File: src/rtl/adc_seq_pkg.sv
// adc_seq_pkg: shared FSM states, SDI config-word fields and frame constants (ADC_SEQ_AVG4_EN selects 4-frame averaging)
package adc_seq_pkg;
  typedef enum logic [2:0] {IDLE, CONVST, CONV_WAIT, SHIFT, GAP} state_t;
  localparam logic SD_BIT = 1'b1;
  localparam logic UNI_BIT = 1'b1;
  localparam logic SLP_BIT = 1'b0;
  localparam int FRAME_BITS = 12;
`ifdef ADC_SEQ_AVG4_EN
  localparam int AVG_REPS = 4;
`else
  localparam int AVG_REPS = 1;
`endif
  // MSB is the first bit onto SDI
  function automatic logic [5:0] cfg_word(input logic [2:0] ch);
    return {SD_BIT, ch[0], ch[2], ch[1], UNI_BIT, SLP_BIT};
  endfunction
endpackage

File: src/rtl/adc_seq_spi_shifter.sv
// adc_seq_spi_shifter: SCK divider with 12-bit SDI/SDO shift, go/done handshake
module adc_seq_spi_shifter
  import adc_seq_pkg::*;
#(
  parameter int CLK_DIV = 4
) (
  input  logic        clk,
  input  logic        reset,
  input  logic        go,
  input  logic [5:0]  cfg,
  input  logic        dout,
  output logic        sclk,
  output logic        din,
  output logic        done,
  output logic [11:0] data
);
  logic        active;
  logic [7:0]  div;
  logic [3:0]  bit_cnt;
  logic [11:0] tx;
  logic        tick;
  assign tick = active && div == 8'(CLK_DIV - 1);
  assign done = tick && sclk && bit_cnt == 4'(FRAME_BITS - 1);
  assign din = tx[11];
  always_ff @(posedge clk or posedge reset)
    if (reset) begin
      active <= 1'b0;
      sclk <= 1'b0;
      div <= '0;
      bit_cnt <= '0;
      tx <= '0;
      data <= '0;
    end else if (go) begin
      active <= 1'b1;
      sclk <= 1'b0;
      div <= '0;
      bit_cnt <= '0;
      tx <= {cfg, 6'b0};
    end else if (active) begin
      div <= tick ? 8'd0 : div + 8'd1;
      // SDO is sampled and SDI advanced on the edge that drops SCK
      if (tick) begin
        sclk <= ~sclk;
        if (sclk) begin
          data <= {data[10:0], dout};
          tx <= {tx[10:0], 1'b0};
          bit_cnt <= bit_cnt + 4'd1;
          active <= !done;
        end
      end
    end
endmodule

File: src/rtl/adc_ltc2308_sequencer.sv
// adc_ltc2308_sequencer: LTC2308 channel scanner with result strobe and result file (ADC_SEQ_AVG4_EN: 4-sample averaging)
module adc_ltc2308_sequencer
  import adc_seq_pkg::*;
#(
  parameter int CLK_DIV = 4,
  parameter int CONV_CYCLES = 170,
  parameter int CONVST_HI = 4,
  parameter int GAP_CYCLES = 4
) (
  input  logic        clk,
  input  logic        reset,
  input  logic        start,
  input  logic        auto_run,
  input  logic [7:0]  ch_mask,
  output logic        busy,
  output logic        result_valid,
  output logic [2:0]  result_ch,
  output logic [11:0] result_data,
  output logic        sweep_done,
  input  logic [2:0]  rd_ch,
  output logic [11:0] rd_data,
  output logic        adc_cs_n,
  output logic        adc_sclk,
  output logic        adc_din,
  input  logic        adc_dout
);
  localparam logic [1:0] LAST_REP = 2'(AVG_REPS - 1);
  // next set bit above cur, wrapping to the lowest set bit
  function automatic logic [2:0] next_ch(input logic [2:0] cur, input logic [7:0] m);
    logic [2:0] r;
    r = cur;
    for (int i = 7; i >= 0; i--) if (m[i]) r = 3'(i);
    for (int i = 7; i >= 0; i--) if (m[i] && i > int'(cur)) r = 3'(i);
    return r;
  endfunction
  state_t      state, state_n;
  logic [15:0] cnt;
  logic        go, done, prime, swept, gap0, gap_end, last_ch;
  logic [2:0]  cfg_ch, res_ch;
  logic [1:0]  cfg_rep, res_rep;
  logic [11:0] rx;
  logic [11:0] file_q [8];
  adc_seq_spi_shifter #(.CLK_DIV(CLK_DIV)) u_spi (
    .clk(clk), .reset(reset), .go(go), .cfg(cfg_word(cfg_ch)), .dout(adc_dout),
    .sclk(adc_sclk), .din(adc_din), .done(done), .data(rx)
  );
  assign busy = state != IDLE;
  assign adc_cs_n = state == CONVST;
  assign gap0 = state == GAP && cnt == 16'd0;
  assign gap_end = state == GAP && cnt == 16'(GAP_CYCLES - 1);
  assign last_ch = next_ch(res_ch, ch_mask) <= res_ch;
  assign result_valid = gap0 && !prime && res_rep == LAST_REP;
  assign sweep_done = result_valid && last_ch;
  assign result_ch = res_ch;
  assign rd_data = file_q[rd_ch];
`ifdef ADC_SEQ_AVG4_EN
  logic [13:0] sum_q, sum_n;
  assign sum_n = (res_rep == 2'd0 ? 14'd0 : sum_q) + 14'(rx);
  assign result_data = sum_n[13:2];
  always_ff @(posedge clk or posedge reset)
    if (reset) sum_q <= '0;
    else if (gap0 && !prime) sum_q <= sum_n;
`else
  assign result_data = rx;
`endif
  always_comb begin
    state_n = state;
    go = 1'b0;
    case (state)
      IDLE:      if ((start || auto_run) && |ch_mask) state_n = CONVST;
      CONVST:    if (cnt == 16'(CONVST_HI - 1)) state_n = CONV_WAIT;
      CONV_WAIT: if (cnt == 16'(CONV_CYCLES - 1)) begin
        go = 1'b1;
        state_n = SHIFT;
      end
      SHIFT:     if (done) state_n = GAP;
      GAP:       if (gap_end) state_n = (ch_mask == 8'd0 || (swept && !auto_run)) ? IDLE : CONVST;
      default:   state_n = IDLE;
    endcase
  end
  always_ff @(posedge clk or posedge reset)
    if (reset) begin
      state <= IDLE;
      cnt <= '0;
      prime <= 1'b1;
      swept <= 1'b0;
      cfg_ch <= '0;
      res_ch <= '0;
      cfg_rep <= '0;
      res_rep <= '0;
      file_q <= '{default: '0};
    end else begin
      state <= state_n;
      cnt <= state_n != state ? 16'd0 : cnt + 16'd1;
      if (state == IDLE && state_n == CONVST) begin
        cfg_ch <= next_ch(3'd7, ch_mask);
        cfg_rep <= '0;
        prime <= 1'b1;
      end
      if (gap0) swept <= sweep_done;
      if (result_valid) file_q[res_ch] <= result_data;
      // config shifted this frame becomes the channel read back next frame
      if (gap_end) begin
        prime <= 1'b0;
        res_ch <= cfg_ch;
        res_rep <= cfg_rep;
        cfg_rep <= cfg_rep == LAST_REP ? 2'd0 : cfg_rep + 2'd1;
        if (cfg_rep == LAST_REP) cfg_ch <= next_ch(cfg_ch, ch_mask);
      end
    end
endmodule
File: config.mk
export PLATFORM = ihp-sg13g2
export DESIGN_NAME = adc_ltc2308_sequencer
export DESIGN_NICKNAME = d
export VERILOG_FILES = /design/src/rtl/adc_seq_pkg.sv /design/src/rtl/adc_seq_spi_shifter.sv /design/src/rtl/adc_ltc2308_sequencer.sv
export SDC_FILE = /design/constraint.sdc
export NUM_CORES = 1
export LEC_CHECK = 0
export BUFFER_PORTS_ARGS = -buffer_cell sg13g2_buf_4
export CAP_MARGIN = 20
export CORE_MARGIN = 18
export CORE_UTILIZATION = 30
export DETAILED_ROUTE_END_ITERATION = 7
export SLEW_MARGIN = 20
export SYNTH_ARGS = -nofsm -noshare
export SYNTH_HDL_FRONTEND = slang
export SYNTH_HIERARCHICAL = 1
export SYNTH_SLANG_ARGS = --single-unit
File: constraint.sdc
create_clock -name clk -period 5.2 [get_ports clk]
set_input_delay 0 -clock clk [delete_from_list [all_inputs] [get_ports clk]]
set_output_delay 0 -clock clk [all_outputs]
set_load 0.005 [all_outputs]
==> key figures, run 1 <==
Floorplan
  • TAP cells: 0
  • Die Span X: 256 um
  • FP Rows: 57
  • Die Height: 256 um
  • Core footprint: 0.0473 mm2
  • Ports: ~50
  • Initial Utilization: 0.307
  • Die ar.: 0.0655 mm2

Global routing
  • All-Layer GR Usage: 0.0497
  • GRT Residual Overflow: 0
  • Vias in the first global route: 5601
  • Initial antenna violation count: 0
  • Largest net degree at the start of global routing: 17
  • First-pass GRT wire length: 38100 um

STA
  • Final period utilization: 0.368
  • Worst slew margin: 0.792
  • RSZ-0062 raised after global routing: false
  • Clk_skew: 0.0131 ns
  • Max-fanout violation count: 1
  • Hold Vio Cnt, Final: 0
  • Setup WS post-layout: 3.28 ns
  • Slew Limit Fails: 0
  • Final setup vio count: 0
  • Setup_tns: 0 ns
  • Shortest period the worst path allows: 1.92 ns
  • Max Freq: about 0.52 GHz
  • Slew @ Worst Pin: between 0.5 and 0.6 ns
  • Final worst hold slack: between 0.04 and 0.05 ns

Cells and area
  • FF+latch area: slightly below 0.008 mm2
  • Ant diodes: 0
  • Fin nets: 795
  • Multi-input gate area: 0.00599 mm2
  • FILL cells: 2887
  • Ratio of cells with drive above 1 in the final layout: 0.150
  • Most frequent cells in the layout: dfrbpq_1 (159), mux2_1 (133), buf_1 (64)
  • Area grow syn2layout: 15.3%
  • Most common cell after layout, fill and taps aside: dfrbpq_1

Logic synthesis
  • Syn Inst Count: approximately 660
  • Mux cell area share after synthesis: 0.229
  • Netlist Area Pre-Place: around 0.015 mm2
  • Largest family of logic cells by synthesized area: multiplexers
  • Area fraction in compound gates after synthesis: 0.0459
  • Simple-Gate Fraction of Synth Area: 0.113
  • Synthesized flop and latch total: 159
  • Ys flop type: dfrbpq_1
  • Synth Warn #: 4
  • Top cells by area, synth: dfrbpq_1 (54%), mux2_1 (17%), mux4_1 (6.3%), nor2_1 (2.1%), buf_1 (1.8%)
  • Synth Area per Inst: about 22 um2
  • Area leader, netlist: dfrbpq_1
  • XOR/XNOR Fraction of Synth Area: 0.0240
  • Synth top area share: 0.537
  • Library cells used by synthesis: 36
  • Sequential share of the synthesized area: 0.537

CTS
  • Clk sinks: 159
  • CTS tree: built
  • CTS buffer count: 49
  • H-tree levels: 5
  • Clk Tree Root Cell: buf_8
  • Clock Latency Late Sink: 0.37 ns
  • Deepest clock path buffer count: 3
  • Clock slew seen by the registers of the worst setup and hold paths: roughly 0.020 ns

Pwr
  • Total power draw: 3.03 mW
  • Worst vdd ir: 1.71 mV
  • PwrDens: 181 mW/mm2
  • Leakage: 2030 nW

Flow run
  • Max Cap Viol: 0

Drt
  • Routed wire length: ~25000 um
  • Detailed Routing Iterations Pass 1: 4
  • DRT Metal2 WL: ~13000 um
  • Vias/cell: 6.62
  • Routed via count: a little over 5000
  • Metal3 wire len: approximately 11000 um
  • Top routing layer used: Metal5
  • 1st-iter DRT viols: 244
  • Routed len/inst: 31.6 um
  • Final ANT Viol Nets: 0
  • Metal4 wire len: 331 um
  • Residual DRC: 0

Critical path
  • CP bufs+invs: 1
  • Crit-path max cell delay: 0.41 ns
  • CP Class: flip-flop to flip-flop
  • Worst-path maximum fanout: 4
  • Slowest-stage cell, CP: dlygate4sd3_1
  • CP Capture Type: flip-flop
  • Worst-path cell chain: nor3_1, nand4_1, nor4_2, a21oi_1, and2_1, a221oi_1, dlygate4sd3_1
  • Critical Path Stages: 7
  • CP required: between 5 and 6 ns
  • Top delay family on crit path: simple AND/OR/NAND/NOR gates
  • Worst Setup Start Kind: flip-flop
  • CP arrival: 2.16 ns
  • Reg2reg path depth: 7

Place
  • Setup slack at placement: around 3.3 ns
  • RePlAce Congestion: 0.470
  • PortBufs: 48
  • DP HPWL: 18200 um

Min path
  • Hold WC Path Type: input port to flip-flop
  • WHS Path Cells: 5

Outcome
  • Failing checks: max-fanout violations
  • Status: finished, violations left
logic make-up (layout without fill, tap and decap cells):
kind of cell,Yosys count,in the layout
and+or+nand+nor,174,174
buffers and inverters,80,194
muxes,157,157
DFF,159,159
xor gates and xnor gates,24,24
other,2,3
AOI/OAI and AO/OA,67,67
tightest hold or removal path, delay by kind of cell:
| family | cells | cell delay, ns |
|---|---|---|
| compound gates | 3 | 0.22 |
| buf+inv | 1 | 0.09 |
| simple gates | 1 | 0.04 |
Yosys cell counts (7+ instances only):
library cell	number
nor2_1	42
and2_1	10
nand2b_1	8
xnor2_1	12
nand2_1	28
buf_4	8
buf_1	36
nand3_1	19
dfrbpq_1	159
mux2_1	133
a21oi_1	21
inv_1	24
o21ai_1	27
nor2_2	11
or2_1	7
nor3_1	12
mux4_1	24
nand4_1	8
a22oi_1	10
xor2_1	12
flip-flops by register name, indices dropped and copies added (netlist names):
signal,flops
u_spi/div,8
result_ch,3
u_spi/active,1
u_spi/sclk,1
cnt,16
swept,1
cfg_ch,3
state,3
cfg_rep,2
u_spi/bit_cnt,4
prime,1
u_spi/data,12
u_spi/tx,6
res_rep,2
file_q,96
routing by layer:
layer,track usage,vias up
Metal5,0,-
Metal4,0,4
Metal3,0.0851,54
Metal2,0.117,2363
Metal1,-,2733
timing repair:
action | CTS | global route
resized for setup | 0 | 0
hold endpoints to repair | 6 | 0
setup buffers | 0 | 0
hold buffers | 8 | 0
path summary, 6_finish.rpt:
kind | from | end | slack (ns)
max | cnt[12]$_DFF_PP0_ | cfg_ch[0]$_DFFE_PP0P_ | 3.28
min | ch_mask[7] | cfg_ch[1]$_DFFE_PP0P_ | 0.05
max reg2reg | cnt[12]$_DFF_PP0_ | cfg_ch[0]$_DFFE_PP0P_ | 3.28
min reg2reg | u_spi/tx[6]$_DFFE_PP0P_ | u_spi/tx[6]$_DFFE_PP0P_ | 0.30
max in group asynchronous | reset | file_q[7]$_DFFE_PP0P_ | 3.74
min in group asynchronous | reset | state[0]$_DFF_PP0_ | 0.38
stage by stage:
step,instances,instance area (um2),util
global placement,720,15100,0.319
detailed placement,720,15100,0.319
finish,778,16700,0.354
global route,778,16700,0.354
floorplan,664,14500,-
CTS,778,16700,0.354
layout make-up:
type                            instances  share of cell area
Sequential cell                       159               0.466
Clock inverter                          1            0.000325
Clock buffer                           49              0.0899
Tie cell                                3             0.00130
Inverter                               24             0.00781
Multi-Input combinational cell        422               0.358
Timing Repair Buffer                  120              0.0772
power breakdown:
group / internal [mW] / total (mW) / switching (mW)
logic: 0.0381 / 0.0751 / 0.0369
clock network: 0.911 / 1.31 / 0.394
registers: 1.65 / 1.65 / 0.000731
total: 2.60 / 3.03 / 0.431
No activity file was read; power rests on OpenSTA's default activity.
==> inputs of run 2 (changes only) <==
--- a/config.mk
+++ b/config.mk
@@ -5,6 +5,7 @@
 export SDC_FILE = /design/constraint.sdc
 export NUM_CORES = 1
 export LEC_CHECK = 0
+export ABC_AREA = 1
 export BUFFER_PORTS_ARGS = -buffer_cell sg13g2_buf_4
 export CAP_MARGIN = 20
 export CORE_MARGIN = 18
==> constraint.sdc (replaced) <==
create_clock -name clk -period 1.67 [get_ports clk]
set_input_delay 0 -clock clk [delete_from_list [all_inputs] [get_ports clk]]
set_output_delay 0 -clock clk [all_outputs]
set_load 0.005 [all_outputs]
==> key figures, run 2 <==
Outcome
  • Status: finished, violations left
  • Failing checks: max-fanout violations

Critical path
  • CP Capture Type: flip-flop
  • CP bufs+invs: 6 (+5)
  • Worst-path maximum fanout: 8 (+4)
  • Worst Setup Start Kind: flip-flop
  • CP required: 1.92 ns (-3.53 ns)
  • CP Class: flip-flop to flip-flop
  • Top delay family on crit path: buffers and inverters
  • Crit-path max cell delay: 0.19 ns (-0.22 ns)
  • Slowest-stage cell, CP: buf_1
  • CP arrival: 1.80 ns (-0.36 ns)
  • Worst-path cell chain: inv_1, nand3b_1, nor4_2, buf_1, nand2_1, inv_1, buf_1, buf_1, nor2_1, inv_1, nor2b_1

Global routing
  • Largest net degree at the start of global routing: 17 (unchanged)
  • All-Layer GR Usage: 0.0565 (+0.00682)
  • GRT Residual Overflow: 0 (unchanged)
  • Initial antenna violation count: 0 (unchanged)
  • First-pass GRT wire length: 44000 um (+16%)
  • Vias in the first global route: 6893 (+23%)

CTS
  • Clk Tree Root Cell: buf_8
  • Deepest clock path buffer count: 3 (unchanged)
  • Clock slew seen by the registers of the worst setup and hold paths: 0.03 ns (about the same)
  • Clk sinks: 159 (unchanged)
  • CTS tree: built
  • H-tree levels: 5 (unchanged)
  • Clock Latency Late Sink: 0.38 ns (about the same)
  • CTS buffer count: 49 (unchanged)

Place
  • Post-Place Cells: 1073 (+49%)
  • PortBufs: 48 (unchanged)
  • RePlAce Congestion: 0.458 (-2.5%)
  • DP HPWL: 21000 um (+16%)

STA
  • Final period utilization: 0.926 (+0.558)
  • Slew Limit Fails: 0 (unchanged)
  • RSZ-0062 raised after global routing: true
  • Setup_tns: 0 ns (unchanged)
  • Shortest period the worst path allows: 1.55 ns (-0.369 ns)
  • Final setup vio count: 0 (unchanged)
  • Clk_skew: 0.0189 ns (+0.00580 ns)
  • Max-fanout violation count: 1 (unchanged)
  • Max Freq: 0.646 GHz (+24%)
  • Final worst hold slack: 0.0484 ns (-0.000982 ns)
  • Slew @ Worst Pin: 0.278 ns (-0.245 ns)
  • Worst slew margin: 0.889 (+0.0976)
  • Hold Vio Cnt, Final: 0 (unchanged)

Floorplan
  • Initial Utilization: 0.303 (-0.00387)
  • Core footprint: 0.0483 mm2 (+2.2%)
  • TAP cells: 0 (unchanged)
  • FP Rows: 58 (+1.8%)
  • Ports: 49 (unchanged)
  • Die Span X: 257 um (+0.39%)
  • Die ar.: 0.0660 mm2 (+0.78%)
  • Die Height: 257 um (+0.39%)

Pwr
  • Worst vdd ir: 7.54 mV (+340%)
  • Flop pwr share: 0.538 (-0.006)
  • Leakage: 2020 nW (-0.37%)
  • Sw Ratio: 0.151 (+0.00902)
  • Total power draw: 9.51 mW (+210%)
  • Gate power share: 0.030 (+0.005)
  • Switching power: 1.44 mW (+230%)
  • Internal power: 8.07 mW (+210%)
  • Clock share of power: 0.432 (about the same)
  • PwrDens: 545 mW/mm2 (+200%)

Logic synthesis
  • Synth Warn #: 4 (unchanged)
  • Ys flop type: dfrbpq_1
  • Synth top cells by count: nand2_1 (198), o21ai_1 (190), dfrbpq_1 (159), inv_1 (103), nor2_1 (69)
  • Netlist Area Pre-Place: 0.0146 mm2 (+0.91%)
  • Sequential share of the synthesized area: 0.532 (-0.00486)
  • Area leader, netlist: dfrbpq_1
  • Synth Area per Inst: 15.2 um2 (-31%)
  • Top cells by area, synth: dfrbpq_1 (53%), o21ai_1 (12%), nand2_1 (9.8%), inv_1 (3.8%), nor2_1 (3.4%)
  • Syn Inst Count: 964 (+45%)
  • Library cells used by synthesis: 31 (-14%)
  • Synthesized flop and latch total: 159 (unchanged)
  • Top-count cell post-synth: nand2_1
  • Synth top area share: 0.532 (-0.00486)

Drt
  • DRT Metal2 WL: 15100 um (+17%)
  • Routed wire length: 28200 um (+15%)
  • 1st-iter DRT viols: 322 (+32%)
  • Metal4 wire len: 517 um (+56%)
  • Final ANT Viol Nets: 0 (unchanged)
  • Vias/cell: 6.02 (-9.2%)
  • Routed via count: 6872 (+33%)
  • Routed len/inst: 24.7 um (-22%)
  • Detailed Routing Iterations Pass 1: 4 (unchanged)
  • Residual DRC: 0 (unchanged)
  • Metal3 wire len: 12600 um (+10%)

Cells and area
  • Most flops, register: file_q
  • Largest regs: file_q: 96 flops, cnt: 16 flops, u_spi/data: 12 flops
  • Area grow syn2layout: 19.2%
  • Final Core Density: 0.362 (+0.00760)
  • Non-Filler Instances: 1142 (+47%)
  • Ratio of cells with drive above 1 in the final layout: 0.144 (-0.00590)
  • Fin nets: 1159 (+46%)
  • Most frequent cells in the layout: nand2_1 (193), o21ai_1 (190), dfrbpq_1 (159)
  • Ant diodes: 0 (unchanged)
  • Largest register FFs: 96 (unchanged)
  • Most common cell after layout, fill and taps aside: nand2_1

Min path
  • Hold WC Path Type: input port to flip-flop

Flow run
  • Max Cap Viol: 0 (unchanged)
## run 2: cell count changes after synthesis, moves of 15 or more
cell and delta:
mux4_1 -24, a21oi_1 +21, nand3_1 +23, buf_1 -16
nor3_1 +15, inv_1 +79, nor2_1 +27, o21ai_1 +163
mux2_1 -117, nand2_1 +170
## run 2: per-layer routing
metal   track usage  part of all wire
Metal2        0.136              0.54
Metal3       0.0943              0.45
Metal4            0             0.018
Metal5            0                 0
## run 2: timing repair
item                                    in CTS  in global routing
hold buffers                                 8                  0
pin swaps                                    0                  8
resized for setup                            2                 16
setup buffers                                0                 11
endpoints found under the setup margin       1                 50
endpoints found under the hold margin        7                  0
## run 2: worst paths after layout
check | end | cells after the start | from | slack [ns]
worst max register to register | u_spi/active$_DFF_PP0_ | 11 | cnt[13]$_DFF_PP0_ | 0.12
worst min register to register | file_q[81]$_DFFE_PP0P_ | 2 | file_q[81]$_DFFE_PP0P_ | 0.29
worst max-delay path | u_spi/active$_DFF_PP0_ | 11 | cnt[13]$_DFF_PP0_ | 0.12
min in group asynchronous | u_spi/sclk$_DFFE_PP0P_ | 3 | reset | 0.32
max in group asynchronous | cfg_ch[0]$_DFFE_PP0P_ | 6 | reset | 0.74
worst min-delay path | prime$_DFFE_PP1P_ | 4 | start | 0.05
## run 2: final cells by class
cell class	instances	area [um2]
Clock buffer	49	1500
Clock inverter	1	5.44
Fill cell	3111	30800
Inverter	107	602
Multi-Input combinational cell	653	5800
Sequential cell	159	7790
Tie cell	3	21.8
Timing Repair Buffer	170	1750
## run 2: worst register-to-register path, stage by stage, from the launching register on
cell and delay (ns):
dfrbpq_1 0.18, inv_1 0.05, nand3b_1 0.13, nor4_2 0.17, buf_1 0.13, nand2_1 0.10
inv_1 0.09, buf_1 0.15, buf_1 0.19, nor2_1 0.09, inv_1 0.04, nor2b_1 0.11
## run 2: power by group through the flow
| stage | combinational, mW | sequential [mW] | clock [mW] |
|---|---|---|---|
| after floorplan | 0.155 | 5.16 | 0 |
| after global placement | 0.277 | 5.16 | 0 |
| after detailed placement | 0.277 | 5.16 | 0 |
| after CTS | 0.292 | 5.11 | 4.14 |
| after global routing | 0.323 | 5.11 | 4.32 |
| final | 0.290 | 5.12 | 4.11 |
## run 2: kinds of logic (layout without fill, tap and decap cells)
kind of cell              count (synthesis)  after routing  synth area share
AOI/OAI and AO/OA                       238            238             0.149
DFF                                     159            159             0.532
muxes                                    16             16            0.0198
buffers and inverters                   150            327            0.0751
other                                     2              3          0.000991
and+or+nand+nor                         397            397             0.222
xor gates and xnor gates                  2              2           0.00198
## run 2: metrics by stage
stage	cell area (um2)	setup WS (ns)
final	17500	0.123
after global routing	17500	-0.0612
after CTS	17300	0.0183
after detailed placement	15700	0.0305
after global placement	15700	0.115
after floorplan	14700	0.167
